===== config.mk =====
export PLATFORM = asap7
export DESIGN_NAME = sap1_controller
export DESIGN_NICKNAME = d
export VERILOG_FILES = /design/src/rtl/sap1_controller.sv
export SDC_FILE = /design/constraint.sdc
export NUM_CORES = 1
export LEC_CHECK = 0
export ABC_AREA = 1
export ABC_CLOCK_PERIOD_IN_PS = 225
export BUFFER_PORTS_ARGS = -buffer_cell BUFx4_ASAP7_75t_R
export CAP_MARGIN = 20
export CORE_ASPECT_RATIO = 0.9
export CORE_UTILIZATION = 40
export CORNER = BC
export DETAILED_ROUTE_END_ITERATION = 6
export PLACE_DENSITY = 0.66
export SKIP_CTS_REPAIR_TIMING = 1
export SLEW_MARGIN = 10
export SYNTH_ARGS = -nofsm -noshare
export SYNTH_HDL_FRONTEND = slang
export SYNTH_SLANG_ARGS = --single-unit

===== constraint.sdc =====
# times in ps, capacitances in fF
create_clock -name clk -period 225 [get_ports clk]
set_clock_uncertainty 20 [all_clocks]
set_input_delay 33.75 -clock clk [delete_from_list [all_inputs] [get_ports clk]]
set_output_delay 33.75 -clock clk [all_outputs]
set_load 1 [all_outputs]

===== src/rtl/sap1_controller.sv =====
// SAP-1 controller-sequencer: one-hot T1..T6 ring, HLT latch and run gate,
// decoding the IR opcode into the 12-bit control word for the datapath.
module sap1_controller #(
  parameter logic [3:0] LDA_OP = 4'h0,
  parameter logic [3:0] ADD_OP = 4'h1,
  parameter logic [3:0] SUB_OP = 4'h2,
  parameter logic [3:0] OUT_OP = 4'hE,
  parameter logic [3:0] HLT_OP = 4'hF
) (
  input  logic       clk,
  input  logic       n_clr,
  input  logic       run,
  input  logic [3:0] opcode,
  output logic       cp,
  output logic       ep,
  output logic       n_lm,
  output logic       n_ce,
  output logic       n_li,
  output logic       n_ei,
  output logic       n_la,
  output logic       ea,
  output logic       su,
  output logic       eu,
  output logic       n_lb,
  output logic       n_lo,
  output logic       halted,
  output logic [5:0] t_state
);

  localparam logic [5:0] T1 = 6'b000001;

  logic [5:0] ring;
  logic       halted_q;
  logic       legal;
  logic       is_lda, is_add, is_sub, is_out;

  assign legal   = (ring != 6'd0) && ((ring & (ring - 6'd1)) == 6'd0);
  assign t_state = ring;
  assign halted  = halted_q;

  always_ff @(posedge clk) begin
    if (!n_clr) begin
      ring     <= T1;
      halted_q <= 1'b0;
    end else if (!legal) begin
      ring <= T1;
    end else if (run && !halted_q) begin
      // HLT latches in T4 and freezes the ring there instead of rotating
      if (ring[3] && opcode == HLT_OP)
        halted_q <= 1'b1;
      else
        ring <= {ring[4:0], ring[5]};
    end
  end

  assign is_lda = (opcode == LDA_OP);
  assign is_add = (opcode == ADD_OP);
  assign is_sub = (opcode == SUB_OP);
  assign is_out = (opcode == OUT_OP);

  always_comb begin
    cp   = 1'b0;
    ep   = 1'b0;
    n_lm = 1'b1;
    n_ce = 1'b1;
    n_li = 1'b1;
    n_ei = 1'b1;
    n_la = 1'b1;
    ea   = 1'b0;
    su   = 1'b0;
    eu   = 1'b0;
    n_lb = 1'b1;
    n_lo = 1'b1;
    // reset, halt and a corrupt ring all leave the bus undriven
    if (n_clr && legal && !halted_q) begin
      if (ring[0]) begin
        ep   = 1'b1;
        n_lm = 1'b0;
      end
      if (ring[1])
        cp = 1'b1;
      if (ring[2]) begin
        n_ce = 1'b0;
        n_li = 1'b0;
      end
      if (ring[3]) begin
        if (is_lda || is_add || is_sub) begin
          n_ei = 1'b0;
          n_lm = 1'b0;
        end else if (is_out) begin
          ea   = 1'b1;
          n_lo = 1'b0;
        end
      end
      if (ring[4]) begin
        if (is_lda) begin
          n_ce = 1'b0;
          n_la = 1'b0;
        end else if (is_add || is_sub) begin
          n_ce = 1'b0;
          n_lb = 1'b0;
        end
      end
      if (ring[5] && (is_add || is_sub)) begin
        eu   = 1'b1;
        su   = is_sub;
        n_la = 1'b0;
      end
    end
  end

endmodule


==> results of run 1 <==
state kept, by name, indices dropped and copies added, names as in the netlist:
signal,flops
t_state,6
halted,1
synthesized netlist by cell type (2+ instances only):
master    instances  area share
AO21x1            2       0.017
NOR3x1            2       0.032
NAND2x1           9       0.079
INVx1            12       0.052
AND2x2            8       0.070
DFFHQNx1          7        0.20
NOR2x1           15        0.13
AOI21x1           2       0.023
AND3x1            3       0.026
NOR2x2            5       0.073
NAND2x2           2       0.029
NAND3x1           3       0.048
OAI21x1           8       0.093
layout make-up:
class	instances	area [um^2]	area share
tap	34	0.9914	0.06538
timing repair buffer	37	3.835	0.2529
clock buffer	4	0.2916	0.01923
inverter	15	0.7582	0.05000
multi-input combinational	64	7.217	0.4760
sequential	7	2.070	0.1365
metrics by stage:
stage | utilization | hold slack, ps | TNS, ps
finish | 0.6307 | 14.62 | -172.7
global route | 0.6307 | 14.36 | -251.3
CTS | 0.6022 | 14.90 | -341.8
detailed placement | 0.5901 | 40.03 | -1.201
global placement | 0.5901 | 39.00 | 0
floorplan | - | 26.20 | 0
critical path, stage by stage, from the launching register on:
cell and delay (ps):
DFFHQNx2 53, NAND2x2 18, NOR2x2 12, XNOR2x1 18
NOR3x1 16, BUFx3 19, NAND3x1 10, BUFx4f 14
where the power goes:
part           switching [uW]  internal (uW)  total [uW]  leakage [uW]
clock network            17.9           23.4        41.3      0.000174
registers                21.1           71.2        92.3       0.00118
logic                     156            140         296       0.00981
metal layers:
metal,up-vias,global-route usage,part of all wire
M5,0,0.01918,0.056
M2,378,0.09859,0.37
M3,38,0.1092,0.44
M4,16,0.04060,0.12
M1,348,-,-
M6,0,0,0
M7,-,0,0
path summary, 6_finish.rpt:
path / from / to / slack (ps) / cells past startpoint
setup / recovery: t_state[3] / n_lb / -20 / 7
hold / removal: run / halted / 15 / 3
setup reg to reg: t_state[3] / t_state[4] / 33 / 7
hold reg to reg: t_state[3] / t_state[4] / 40 / 3
cells by family after synthesis:
family | after synthesis | share of synthesized area
compound gates | 12 | 0.1341
flops | 7 | 0.2041
xor+xnor | 2 | 0.03353
buf+inv | 17 | 0.09913
simple gates | 50 | 0.5292
==> results.sh, run 1 <==
export IMPL_fin_crit_ps=245.1
export IMPL_irDropWorstVdd_v=0.01289
export IMPL_root_buffer="BUFx2"
export IMPL_yosysWarnings=1
export IMPL_via_count=780
export IMPL_path_clk_slew_ps=11
export IMPL_die_w_um=7.270
export IMPL_syn_num_nets=95
export IMPL_final_area_um2=15.16
export IMPL_grt_pass1_vias=814
export IMPL_synth_ff_type="DFFHQNx1"
export IMPL_nets=135
export IMPL_synth_cell_types=23
export IMPL_min_period_over_period=1.089
export IMPL_core_um2=24.04
export IMPL_grt_total_usage=0.05447
export IMPL_maxCapViolCount=0
export IMPL_hold_violations=0
export IMPL_clk_latency_ps=28
export IMPL_synthArstFlopShare=0
export IMPL_gp_congestion=0.4835
export IMPL_p_leak_uw=0.01116
export IMPL_synth_area_per_cell_um2=0.1137
export IMPL_path_max_fanout=3
export IMPL_fillers=149
export IMPL_pre_cts_slack_ps=-0.8571
export IMPL_stdcell_count=161
export IMPL_grt_overflow=0
export IMPL_worst_slew_pin_slew_ps=51.07
export IMPL_setup_slack_ps=-20.11
export IMPL_design_die_area_um2=49.02
export IMPL_max_freq_mhz=4080
export IMPL_ios=26
export IMPL_ant_nets=0
export IMPL_worst_ep_arrival_time_ps=191
export IMPL_cts_buffer_depth=2
export IMPL_cp_start_kind="flop"
export IMPL_dp_cells=155
export IMPL_worstSetupPathType="reg -> out"
export IMPL_layout_commonest_cell="NOR2x1"
export IMPL_grt_pass1_wl_um=328
export IMPL_violations="negative setup slack"
export IMPL_yosysSeqAreaShare=0.2041
export IMPL_num_rows=17
export IMPL_vias_per_cell=4.845
export IMPL_grt_max_degree=8
export IMPL_m4WireLength_um=23
export IMPL_fin_total_pwr_uw=429.4
export IMPL_required_ps=171
export IMPL_numCtsBuffers=3
export IMPL_relSlewSlack=0.8404
export IMPL_hpwl_um=176.8
export IMPL_rsz0062_at_grt="yes"
export IMPL_first_pass_iters=2
export IMPL_end_kind="output pin"
export IMPL_power_density_nw_per_um2=28320
export IMPL_synth_area_um2=10.00
export IMPL_ys_ff_latch=7
export IMPL_finalSetupViolCount=12
export IMPL_wl_per_cell_um=1.211
export IMPL_initial_core_util=0.4160
export IMPL_syn_to_final_growth_pct=51.60
export IMPL_die_y_um=6.743
export IMPL_htree_levels=1
export IMPL_post_dp_cell_area_um2=14.19
export IMPL_most_common_layout_cells="NOR2x1, BUFx4, INVx1, BUFx3, BUFx4f"
export IMPL_drive_gt1_frac=0.5197
export IMPL_n_antenna_cell=0
export IMPL_hold_path_class="in -> reg"
export IMPL_slew_violations=0
export IMPL_drcViolationCount=0
export IMPL_wirelength_um=195
export IMPL_m3_length_um=86
export IMPL_cts_num_sinks=7
export IMPL_syn_inst=88
export IMPL_cts_tree="done"
export IMPL_drt_iter0_markers=5
export IMPL_port_buffer_count=25
export IMPL_outcome="complete, but fails checks"
export IMPL_m2_length_um=73
(Power assumes the default switching activity.)
==> inputs of run 2 (changes only) <==
==> constraint.sdc (replaced) <==
# times in ps, capacitances in fF
create_clock -name clk -period 225 [get_ports clk]
set_clock_uncertainty 20 [all_clocks]
set_input_delay 45 -clock clk [delete_from_list [all_inputs] [get_ports clk]]
set_output_delay 45 -clock clk [all_outputs]
set_load 1 [all_outputs]
==> run 2 against run 1 <==
Effect of this change: the flow still finishes with violations (negative setup slack); sequential cell count unchanged; largest power group unchanged; hold slack better by 12 ps; cell area up 6.3%; global-route usage about the same; critical path depth unchanged; register-to-register slack worse by 11 ps; sequential share of layout area down 0.71 points.
==> results.sh, run 2 (synthesis gave the netlist of run 1 again) <==
export IMPL_ios=26
export IMPL_power_density_nw_per_um2=28890
export IMPL_worstHoldPathCells=3
export IMPL_worst_ep_arrival_time_ps=196
export IMPL_htree_levels=1
export IMPL_ant_nets=0
export IMPL_m4WireLength_um=18
export IMPL_irDropWorstVdd_v=0.01281
export IMPL_regToRegStartpoint="t_state[3]"
export IMPL_vias_per_cell=4.964
export IMPL_rr_endpoint="t_state[4]"
export IMPL_cts_buffer_depth=2
export IMPL_end_kind="output pin"
export IMPL_grt_overflow=0
export IMPL_die_w_um=7.270
export IMPL_outcome="complete, but fails checks"
export IMPL_root_buffer="BUFx2"
export IMPL_required_ps=160
export IMPL_fin_total_pwr_uw=465.5
export IMPL_worstHoldStart="run"
export IMPL_p_leak_uw=0.01236
export IMPL_grt_pass1_wl_um=340
export IMPL_final_area_um2=16.11
export IMPL_cts_tree="done"
export IMPL_relSlewSlack=0.8724
export IMPL_wl_per_cell_um=1.201
export IMPL_worst_slew_pin_slew_ps=40.83
export IMPL_most_common_layout_cells="BUFx3, NOR2x1, BUFx4"
export IMPL_violations="negative setup slack"
export IMPL_fillers=138
export IMPL_wirelength_um=203
export IMPL_finalSetupViolCount=12
export IMPL_rsz0062_at_grt="yes"
export IMPL_gp_congestion=0.4931
export IMPL_slew_violations=0
export IMPL_drive_gt1_frac=0.5556
export IMPL_m3_length_um=95
export IMPL_cts_num_sinks=7
export IMPL_hold_violations=0
export IMPL_slowest_stage="DFFHQNx2"
export IMPL_crit_family="simple AND/OR/NAND/NOR gates"
export IMPL_worstSetupPathType="reg -> out"
export IMPL_min_period_over_period=1.159
export IMPL_hold_path_class="in -> reg"
export IMPL_path_buf_inv=2
export IMPL_largest_reg_flops=6
export IMPL_m2_length_um=75
export IMPL_post_dp_cell_area_um2=15.05
export IMPL_holdPathEnd="halted"
export IMPL_via_count=839
export IMPL_grt_max_degree=8
export IMPL_numCtsBuffers=3
export IMPL_core_um2=24.04
export IMPL_die_y_um=6.743
export IMPL_grt_total_usage=0.05416
export IMPL_r2r_slack_ps=22
export IMPL_nets=143
export IMPL_layout_commonest_cell="BUFx3"
export IMPL_cp_start_kind="flop"
export IMPL_first_pass_iters=2
export IMPL_grt_pass1_vias=838
export IMPL_clk_latency_ps=28
export IMPL_num_rows=17
export IMPL_slowest_delay_ps=55
export IMPL_fin_crit_ps=260.7
export IMPL_design_die_area_um2=49.02
export IMPL_drcViolationCount=0
export IMPL_setup_slack_ps=-35.67
export IMPL_drt_iter0_markers=9
export IMPL_max_freq_mhz=3836
export IMPL_n_antenna_cell=0
export IMPL_port_buffer_count=25
export IMPL_path_max_fanout=6
export IMPL_crit_top_cell="BUFx6f"
export IMPL_hpwl_um=184.9
export IMPL_crit_chain="NAND2x2 > NOR2x2 > XNOR2x1 > NOR3x1 > BUFx6f > NAND3x2 > BUFx6f"
export IMPL_initial_core_util=0.4160
export IMPL_syn_to_final_growth_pct=61.08
export IMPL_r2r_cells=9
export IMPL_path_clk_slew_ps=13
export IMPL_maxCapViolCount=0
[run 2: area by class of cell]
cell class                 count  area, um^2  area share
multi-input combinational     64       7.217      0.4480
timing repair buffer          45       4.607      0.2860
sequential                     7       2.085      0.1294
tap                           34      0.9914     0.06154
inverter                      15      0.7582     0.04706
clock buffer                   4      0.4520     0.02805
[run 2: worst max path at each step]
stage               start  endpoint  slack (ps)  cells after the start
3_3_place_gp        n_clr        su         -10                      9
6_report       t_state[3]      n_lb         -36                      7
3_5_place_dp        n_clr        su         -11                      9
4_1_cts        t_state[3]      n_lm         -40                      7
2_1_floorplan  t_state[3]      n_lo           1                      6
5_1_grt        t_state[1]      n_lb         -42                      8
[run 2: through the flow]
step                std cells  hold slack, ps  TNS (ps)  utilization  worst slack (ps)
floorplan                  88           36.02         0            -             1.089
global placement          164           39.04    -71.57       0.6258            -9.983
detailed placement        164           38.15    -84.07       0.6258            -10.62
CTS                       168           26.57    -442.9       0.6446            -39.97
global route              169           27.09    -440.5       0.6701            -41.54
finish                    169           26.90    -371.8       0.6701            -35.67
[run 2: report_power, final]
part | switching [uW] | internal (uW) | total [uW]
Clock | 19.8 | 47.5 | 67.3
Combinational | 158 | 148 | 306
Sequential | 20.5 | 71.7 | 92.2
Total | 198 | 267 | 465
[run 2: routing by layer]
layer | vias to the layer above | global-route usage | share of wire
M1 | 364 | - | -
M3 | 42 | 0.09898 | 0.47
M4 | 22 | 0.02648 | 0.089
M2 | 411 | 0.1197 | 0.37
M7 | - | 0 | 0
M5 | 0 | 0.02100 | 0.069
M6 | 0 | 0 | 0
[run 2: tightest hold or removal path, cell delays in order]
cell and delay (ps):
BUFx4 16, AND3x1 11, AO21x1 14
